## config.mk

```make
export PLATFORM = ihp-sg13g2
export DESIGN_NAME = mlp_load_sequencer_flat
export DESIGN_NICKNAME = d
export VERILOG_FILES = /design/src/rtl/mlp_pkg.sv /design/src/rtl/mlp_load_sequencer_if.sv /design/src/rtl/mlp_load_addr_gen.sv /design/src/rtl/mlp_load_sequencer.sv /design/src/flat_wrapper.sv
export SDC_FILE = /design/constraint.sdc
export NUM_CORES = 1
export LEC_CHECK = 0
export ABC_AREA = 0
export BUFFER_PORTS_ARGS = -buffer_cell sg13g2_buf_2
export CORE_MARGIN = 25
export CORE_UTILIZATION = 53
export CTS_CLUSTER_SIZE = 6
export DETAILED_ROUTE_END_ITERATION = 10
export HOLD_SLACK_MARGIN = 0.08
export PLACE_DENSITY_LB_ADDON = 0.05
export SETUP_SLACK_MARGIN = 0.3
export SLEW_MARGIN = 20
export SYNTH_ARGS = -nofsm -noshare
export SYNTH_HDL_FRONTEND = slang
export SYNTH_SLANG_ARGS = --single-unit
```

## constraint.sdc

```tcl
create_clock -name clk -period 3.1 [get_ports clk]
set_clock_uncertainty 0.05 [all_clocks]
set_input_delay 0.465 -clock clk [delete_from_list [all_inputs] [get_ports clk]]
set_output_delay 0.465 -clock clk [all_outputs]
set_load 0.05 [all_outputs]
```

## src/rtl/mlp_pkg.sv

```systemverilog
// Shared constants, state encoding and address helper for the MLP load sequencer.
package mlp_pkg;

  localparam int N_LAYERS    = 8;
  localparam int ROWS        = 16;
  localparam int WPR         = 8;
  localparam int LAYER_GAP   = 4;
  localparam int RES_WORDS   = 128;
  localparam int TIMEOUT     = 4096;
  localparam int AW          = 12;
  localparam int DW          = 32;
  localparam int BURST_WORDS = ROWS * WPR;
  localparam int WEIGHT_BASE = 128;

  // Terminal values, sized to the counters that compare against them.
  localparam logic [3:0]  ROW_LAST   = 4'(ROWS - 1);
  localparam logic [2:0]  WORD_LAST  = 3'(WPR - 1);
  localparam logic [2:0]  LAYER_LAST = 3'(N_LAYERS - 1);
  localparam logic [2:0]  GAP_LAST   = 3'(LAYER_GAP - 1);
  localparam logic [11:0] TMO_LAST   = 12'(TIMEOUT - 1);
  localparam logic [6:0]  RES_LAST   = 7'(RES_WORDS - 1);

  typedef enum logic [2:0] {
    IDLE,
    LOAD_IN,
    LOAD_W,
    GAP,
    WAIT_RES,
    DONE,
    ERR
  } state_t;

  // Weights of layer L follow the input matrix, one 128-word block per layer.
  function automatic logic [AW-1:0] weight_addr(input logic [2:0] layer, input logic [6:0] idx);
    return AW'(WEIGHT_BASE) + AW'(layer) * AW'(BURST_WORDS) + AW'(idx);
  endfunction

endpackage

```

## src/rtl/mlp_load_sequencer_if.sv

```systemverilog
// Tagged load stream from the sequencer to the accelerator.
interface mlp_load_sequencer_if;
  import mlp_pkg::*;

  logic          load_en;
  logic [DW-1:0] load_payload;
  logic          load_type;
  logic [3:0]    input_load_number;
  logic [3:0]    layer_number;
  logic [2:0]    weight_number;

  modport master (
    output load_en, load_payload, load_type,
    output input_load_number, layer_number, weight_number
  );

  modport slave (
    input load_en, load_payload, load_type,
    input input_load_number, layer_number, weight_number
  );

endinterface

```

## src/rtl/mlp_load_addr_gen.sv

```systemverilog
// Row/word/layer counters, buffer address and the tag pipeline stage that
// lines the tags up with read data returning one cycle after the read.
module mlp_load_addr_gen
  import mlp_pkg::*;
(
  input  logic          clk,
  input  logic          rst_n,
  input  logic          clear,
  input  logic          issue,
  input  logic          input_phase,
  input  logic          next_layer,
  output logic [AW-1:0] addr,
  output logic          last_word,
  output logic          last_layer,
  output logic          tag_valid,
  output logic          tag_type,
  output logic [3:0]    tag_row,
  output logic [3:0]    tag_layer,
  output logic [2:0]    tag_word
);

  logic [3:0] row;
  logic [2:0] word;
  logic [2:0] layer;
  logic [6:0] idx;

  assign idx        = {row, word};
  assign last_word  = (row == ROW_LAST) && (word == WORD_LAST);
  assign last_layer = (layer == LAYER_LAST);
  assign addr       = input_phase ? AW'(idx) : weight_addr(layer, idx);

  // Walk words inside a row, then rows; layer only advances when the FSM asks.
  always_ff @(posedge clk or negedge rst_n) begin
    if (!rst_n) begin
      row   <= '0;
      word  <= '0;
      layer <= '0;
    end else if (clear) begin
      row   <= '0;
      word  <= '0;
      layer <= '0;
    end else begin
      if (issue) begin
        if (word == WORD_LAST) begin
          word <= '0;
          row  <= (row == ROW_LAST) ? '0 : row + 4'd1;
        end else begin
          word <= word + 3'd1;
        end
      end
      if (next_layer) begin
        layer <= layer + 3'd1;
      end
    end
  end

  // Register the tags of each issued read so they meet the returning data.
  always_ff @(posedge clk or negedge rst_n) begin
    if (!rst_n) begin
      tag_valid <= 1'b0;
      tag_type  <= 1'b0;
      tag_row   <= '0;
      tag_layer <= '0;
      tag_word  <= '0;
    end else begin
      tag_valid <= issue;
      tag_type  <= issue && input_phase;
      tag_row   <= issue ? row : '0;
      tag_layer <= (issue && !input_phase) ? {1'b0, layer} : '0;
      tag_word  <= issue ? word : '0;
    end
  end

endmodule

```

## src/rtl/mlp_load_sequencer.sv

```systemverilog
// Host-side load sequencer: streams inputs and all layer weights out of the
// buffer with tags, then captures the result stream into the result buffer.
module mlp_load_sequencer
  import mlp_pkg::*;
(
  input  logic          clk,
  input  logic          rst_n,
  input  logic          start_i,
  output logic          busy_o,
  output logic          done_o,
  output logic          error_o,
  output logic          mem_rd_en_o,
  output logic [AW-1:0] mem_addr_o,
  input  logic [DW-1:0] mem_rdata_i,
  mlp_load_sequencer_if.master load,
  input  logic          result_valid_i,
  input  logic [DW-1:0] result_payload_i,
  output logic          res_we_o,
  output logic [6:0]    res_addr_o,
  output logic [DW-1:0] res_wdata_o
);

  state_t        state, state_next;
  logic          rd_en, clear, input_phase, next_layer, start_acc, res_acc;
  logic [AW-1:0] addr;
  logic          last_word, last_layer;
  logic          tag_valid, tag_type;
  logic [3:0]    tag_row, tag_layer;
  logic [2:0]    tag_word;
  logic [2:0]    gap_cnt;
  logic [11:0]   tmo_cnt;
  logic [6:0]    res_cnt;

  mlp_load_addr_gen u_addr_gen (
    .clk         (clk),
    .rst_n       (rst_n),
    .clear       (clear),
    .issue       (rd_en),
    .input_phase (input_phase),
    .next_layer  (next_layer),
    .addr        (addr),
    .last_word   (last_word),
    .last_layer  (last_layer),
    .tag_valid   (tag_valid),
    .tag_type    (tag_type),
    .tag_row     (tag_row),
    .tag_layer   (tag_layer),
    .tag_word    (tag_word)
  );

  // State register.
  always_ff @(posedge clk or negedge rst_n) begin
    if (!rst_n) state <= IDLE;
    else        state <= state_next;
  end

  // Sequencing: input burst, weight bursts separated by gaps, then result wait.
  always_comb begin
    state_next  = state;
    rd_en       = 1'b0;
    clear       = 1'b0;
    input_phase = 1'b0;
    next_layer  = 1'b0;
    start_acc   = 1'b0;
    res_acc     = 1'b0;
    case (state)
      IDLE: begin
        if (start_i) begin
          state_next = LOAD_IN;
          clear      = 1'b1;
          start_acc  = 1'b1;
        end
      end
      LOAD_IN: begin
        rd_en       = 1'b1;
        input_phase = 1'b1;
        if (last_word) state_next = LOAD_W;
      end
      LOAD_W: begin
        rd_en = 1'b1;
        if (last_word) begin
          if (last_layer) begin
            state_next = WAIT_RES;
          end else begin
            state_next = GAP;
            next_layer = 1'b1;
          end
        end
      end
      GAP: begin
        if (gap_cnt == GAP_LAST) state_next = LOAD_W;
      end
      WAIT_RES: begin
        if (result_valid_i) begin
          res_acc = 1'b1;
          if (res_cnt == RES_LAST) state_next = DONE;
        end else if (tmo_cnt == TMO_LAST) begin
          state_next = ERR;
        end
      end
      DONE:    state_next = IDLE;
      ERR:     state_next = IDLE;
      default: state_next = IDLE;
    endcase
  end

  // Gap length, result-silence timeout and captured result count.
  always_ff @(posedge clk or negedge rst_n) begin
    if (!rst_n) begin
      gap_cnt <= '0;
      tmo_cnt <= '0;
      res_cnt <= '0;
    end else begin
      gap_cnt <= (state == GAP && gap_cnt != GAP_LAST) ? gap_cnt + 3'd1 : '0;
      tmo_cnt <= (state == WAIT_RES && !result_valid_i) ? tmo_cnt + 12'd1 : '0;
      if (start_acc) begin
        res_cnt <= '0;
      end else if (res_acc) begin
        res_cnt <= (res_cnt == RES_LAST) ? '0 : res_cnt + 7'd1;
      end
    end
  end

  // Registered result-buffer write and the sticky timeout flag.
  always_ff @(posedge clk or negedge rst_n) begin
    if (!rst_n) begin
      res_we_o    <= 1'b0;
      res_addr_o  <= '0;
      res_wdata_o <= '0;
      error_o     <= 1'b0;
    end else begin
      res_we_o    <= res_acc;
      res_addr_o  <= res_acc ? res_cnt : '0;
      res_wdata_o <= res_acc ? result_payload_i : '0;
      if (start_acc)               error_o <= 1'b0;
      else if (state_next == ERR)  error_o <= 1'b1;
    end
  end

  assign busy_o      = (state == LOAD_IN) || (state == LOAD_W) || (state == GAP) || (state == WAIT_RES);
  assign done_o      = (state == DONE);
  assign mem_rd_en_o = rd_en;
  assign mem_addr_o  = rd_en ? addr : '0;

  assign load.load_en           = tag_valid;
  assign load.load_payload      = tag_valid ? mem_rdata_i : '0;
  assign load.load_type         = tag_type;
  assign load.input_load_number = tag_row;
  assign load.layer_number      = tag_layer;
  assign load.weight_number     = tag_word;

endmodule

```

## src/flat_wrapper.sv

```systemverilog
// flat-port wrapper written by rule: the top's interface ports become plain ports
module mlp_load_sequencer_flat import mlp_pkg::*;
  (clk, rst_n, start_i, busy_o, done_o, error_o, mem_rd_en_o, mem_addr_o, mem_rdata_i, result_valid_i, result_payload_i, res_we_o, res_addr_o, res_wdata_o, load_load_en, load_load_payload, load_load_type, load_input_load_number, load_layer_number, load_weight_number);
  mlp_load_sequencer_if load_i ();
  input  logic clk;
  input  logic rst_n;
  input  logic start_i;
  output logic busy_o;
  output logic done_o;
  output logic error_o;
  output logic mem_rd_en_o;
  output logic [AW-1:0] mem_addr_o;
  input  logic [DW-1:0] mem_rdata_i;
  input  logic result_valid_i;
  input  logic [DW-1:0] result_payload_i;
  output logic res_we_o;
  output logic [6:0] res_addr_o;
  output logic [DW-1:0] res_wdata_o;
  output wire logic [$bits(load_i.load_en)-1:0] load_load_en;
  output wire logic [$bits(load_i.load_payload)-1:0] load_load_payload;
  output wire logic [$bits(load_i.load_type)-1:0] load_load_type;
  output wire logic [$bits(load_i.input_load_number)-1:0] load_input_load_number;
  output wire logic [$bits(load_i.layer_number)-1:0] load_layer_number;
  output wire logic [$bits(load_i.weight_number)-1:0] load_weight_number;
  assign load_load_en = load_i.load_en;
  assign load_load_payload = load_i.load_payload;
  assign load_load_type = load_i.load_type;
  assign load_input_load_number = load_i.input_load_number;
  assign load_layer_number = load_i.layer_number;
  assign load_weight_number = load_i.weight_number;
  mlp_load_sequencer u_core (.clk(clk), .rst_n(rst_n), .start_i(start_i), .busy_o(busy_o), .done_o(done_o), .error_o(error_o), .mem_rd_en_o(mem_rd_en_o), .mem_addr_o(mem_addr_o), .mem_rdata_i(mem_rdata_i), .load(load_i), .result_valid_i(result_valid_i), .result_payload_i(result_payload_i), .res_we_o(res_we_o), .res_addr_o(res_addr_o), .res_wdata_o(res_wdata_o));
endmodule
```

==> results_dict.tcl <==
set metrics [dict create \
    cts_hold_buf 0 \
    gp_congestion 0.637 \
    via_count 2902 \
    grt_overflow 0 \
    gr-usage-metal4 0 \
    arrival_ns 1.37 \
    synthTopCellsByArea "dfrbpq_1 64%, and2_1 11%, xnor2_1 4.3%" \
    drv_fanout 1 \
    crit_fanout 8 \
    cp.required_ns 2.58 \
    power.leakage_nw 279 \
    ys.warnings.count 1 \
    fp.dieArea_um2 26400 \
    drv_cap 0 \
    fin_crit_ns 1.88 \
    dp_hpwl_mm 12.4 \
    grt_setup_unrepaired "no" \
    syn-cell-area_um2 6700 \
    tightest_slew_ns 0.352 \
    nFillCells 575 \
    fin_nets 603 \
    die_w_um 162 \
    syn_area_per_cell_um2 19.8 \
    regArea_um2 4310 \
    start_kind "register" \
    setup_violations 0 \
    grt_pass1_wl_mm 22.3 \
    tritoncts "done" \
    busiest_layer "Metal2" \
    setup_tns_ns 0 \
    postCtsSetupRepairBufs 0 \
    synth_top_cell_by_area "dfrbpq_1" \
    port_buffers 166 \
    design_area_um2 8700 \
    ir_drop_mv 5.32 \
    synth-seq-area-share 0.643 \
    violations "fanout limit" \
    drv_slew 0 \
    placed_cells 516 \
    dr.pass1.iters 4 \
    hold_viol_final 0 \
    cts_buffers 17 \
    clk_pin_slew_ns 0.04 \
    drcViolationCount 0 \
    antenna_found_initial 0 \
    fin_crit_sh 0.607 \
    slew-limit-headroom 0.859 \
    layout-drive-gt1-share 0.351 \
    min_path_type "primary input to register" \
    core_area_um2 12300 \
    grt_use_total 0.0776 \
    power_density_nw_per_um2 414 \
    clock_sinks 88 \
    multi_input_area_um2 2160 \
    ctsLongestPathBuffers 2 \
    netlist.area_leader.share 0.643 \
    yosysUniqueCellTypes 33 \
    clock_latency_ns 0.33 \
    max_freq_mhz 531 \
    worstSetupEndpointType "output port" \
    grt_pass1_vias 2988 \
    ctsResizeCount 0 \
    die_h_um 162 \
    metal4_length_um 77 \
    wl_mm 15.0 \
    cts-root-buf "buf_4" \
    ys_ff_latch 88 \
    wl_metal3_mm 6.66 \
    n_tap_cell 0 \
    crit_type "register to output port" \
    grt_util_metal3 0.120 \
    area_growth_pct 29.8 \
    grt_use_metal2 0.200 \
    routed_via_density 5.36 \
    antenna-diode-count 0 \
    rows 29 \
    post_drt_wl_per_cell_um 27.8 \
    metal2Wirelength_mm 8.30 \
    h-tree-depth 4 \
    antenna_left 0 \
    status "finished with violations" \
    netlist_instances 338 \
    grt_max_degree 17 \
    ios 169 \
    drtIter0Drc 157 \
    final_cell_count_no_fill 541 \
    start_util 0.547 \
    post_dp_cell_area_um2 8260 \
]
[area by class of cell]
class                      count  area share
timing repair buffer         195       0.197
tie                            2     0.00167
clock buffer                  17      0.0450
multi-input combinational    220       0.248
sequential                    88       0.496
clock inverter                 8     0.00501
inverter                      11     0.00688
[cell usage after synthesis]
cell      instances
nor2b_2           1
nor2b_1           2
buf_1            12
nand2_1          14
nor3_1           11
and4_1            2
tielo             1
inv_1            11
a221oi_1          1
nand3b_1          1
nor4_1            4
buf_4             1
xor2_1            7
nor4_2            1
nand2b_1          2
nor2_2            2
a22oi_1           1
mux2_1            2
nor3_2            1
and3_1            2
nor2_1           34
buf_2             4
dfrbpq_1         88
nand4_1           9
a21o_1            1
or2_1             4
buf_8             1
nand3_1           9
a21oi_1           4
and2_1           80
o21ai_1           4
xnor2_1          20
and3_2            1
[layout by cell type (no fill, tap or decap), drive strengths merged]
master,Yosys,layout
nor2,36,36
inv,11,19
nand3b,1,1
buf,18,212
mux2,2,2
a21o,1,1
a221oi,1,1
xor2,7,7
tielo,1,2
and4,2,2
and3,3,3
a21oi,4,4
nand2,14,14
nand3,9,9
nor2b,3,3
or2,4,4
nor4,5,5
nand4,9,9
nor3,12,12
nand2b,2,2
and2,80,80
o21ai,4,4
xnor2,20,20
dfrbpq,88,88
a22oi,1,1
[report_power, final]
part | switching, mW | internal [mW]
clock network | 0.276 | 0.396
logic | 0.764 | 0.332
registers | 0.0757 | 1.76
total | 1.12 | 2.49
[per-layer routing]
metal,up-vias,share of wire
Metal1,1560,-
Metal4,0,0.0051
Metal2,1318,0.55
Metal3,24,0.44
Metal5,-,0
[flip-flops by register name (all words and copies together), names as in the netlist]
register                     flops
u_core.tmo_cnt                  12
u_core.gap_cnt                   3
u_core.u_addr_gen.tag_type       1
u_core.u_addr_gen.tag_valid      1
u_core.u_addr_gen.tag_layer      3
u_core.u_addr_gen.tag_row        4
u_core.u_addr_gen.tag_word       3
u_core.state                     3
u_core.res_cnt                   7
u_core.res_we_o                  1
u_core.res_wdata_o              32
u_core.error_o                   1
u_core.u_addr_gen.layer          3
u_core.res_addr_o                7
u_core.u_addr_gen.word           3
u_core.u_addr_gen.row            4
[logic make-up (layout without fill, tap and decap cells)]
group	after synthesis	in the layout	synth area share
flip-flops	88	88	0.643
XOR/XNOR	27	27	0.0585
other	1	2	0.00108
buffers and inverters	29	231	0.0330
multiplexers	2	2	0.00542
AND/OR/NAND/NOR	180	180	0.242
AO/OA/AOI/OAI	11	11	0.0165
[critical path: stages (launching register included)]
cell and delay, ns:
dfrbpq_1 0.26, xnor2_1 0.34, nor2_2 0.17, and2_1 0.12, buf_2 0.14
[metrics by stage]
step	utilization	setup WS [ns]	hold WS, ns	power (mW)
4_1_cts	0.710	1.20	0.217	3.63
3_3_place_gp	0.674	1.45	0.218	2.94
3_5_place_dp	0.674	1.41	0.222	2.96
5_1_grt	0.710	1.06	0.204	3.75
6_report	0.710	1.22	0.229	3.60
2_1_floorplan	-	1.54	0.205	2.61
[worst paths after layout]
| path | depth (start not counted) | slack [ns] | endpoint | startpoint |
|---|---|---|---|---|
| max | 4 | 1.22 | mem_addr_o[1] | u_core.state[0] |
| min | 2 | 0.23 | u_core.res_wdata_o[26] | result_payload_i[26] |
| max reg2reg | 6 | 1.56 | u_core.u_addr_gen.row[3] | u_core.state[0] |
| min reg2reg | 1 | 0.23 | u_core.gap_cnt[2] | u_core.gap_cnt[2] |
| max in group asynchronous | 4 | 1.97 | u_core.res_addr_o[0] | rst_n |
| min in group asynchronous | 1 | 0.31 | u_core.gap_cnt[2] | rst_n |
Note: power is estimated with default switching activity, not from simulation.
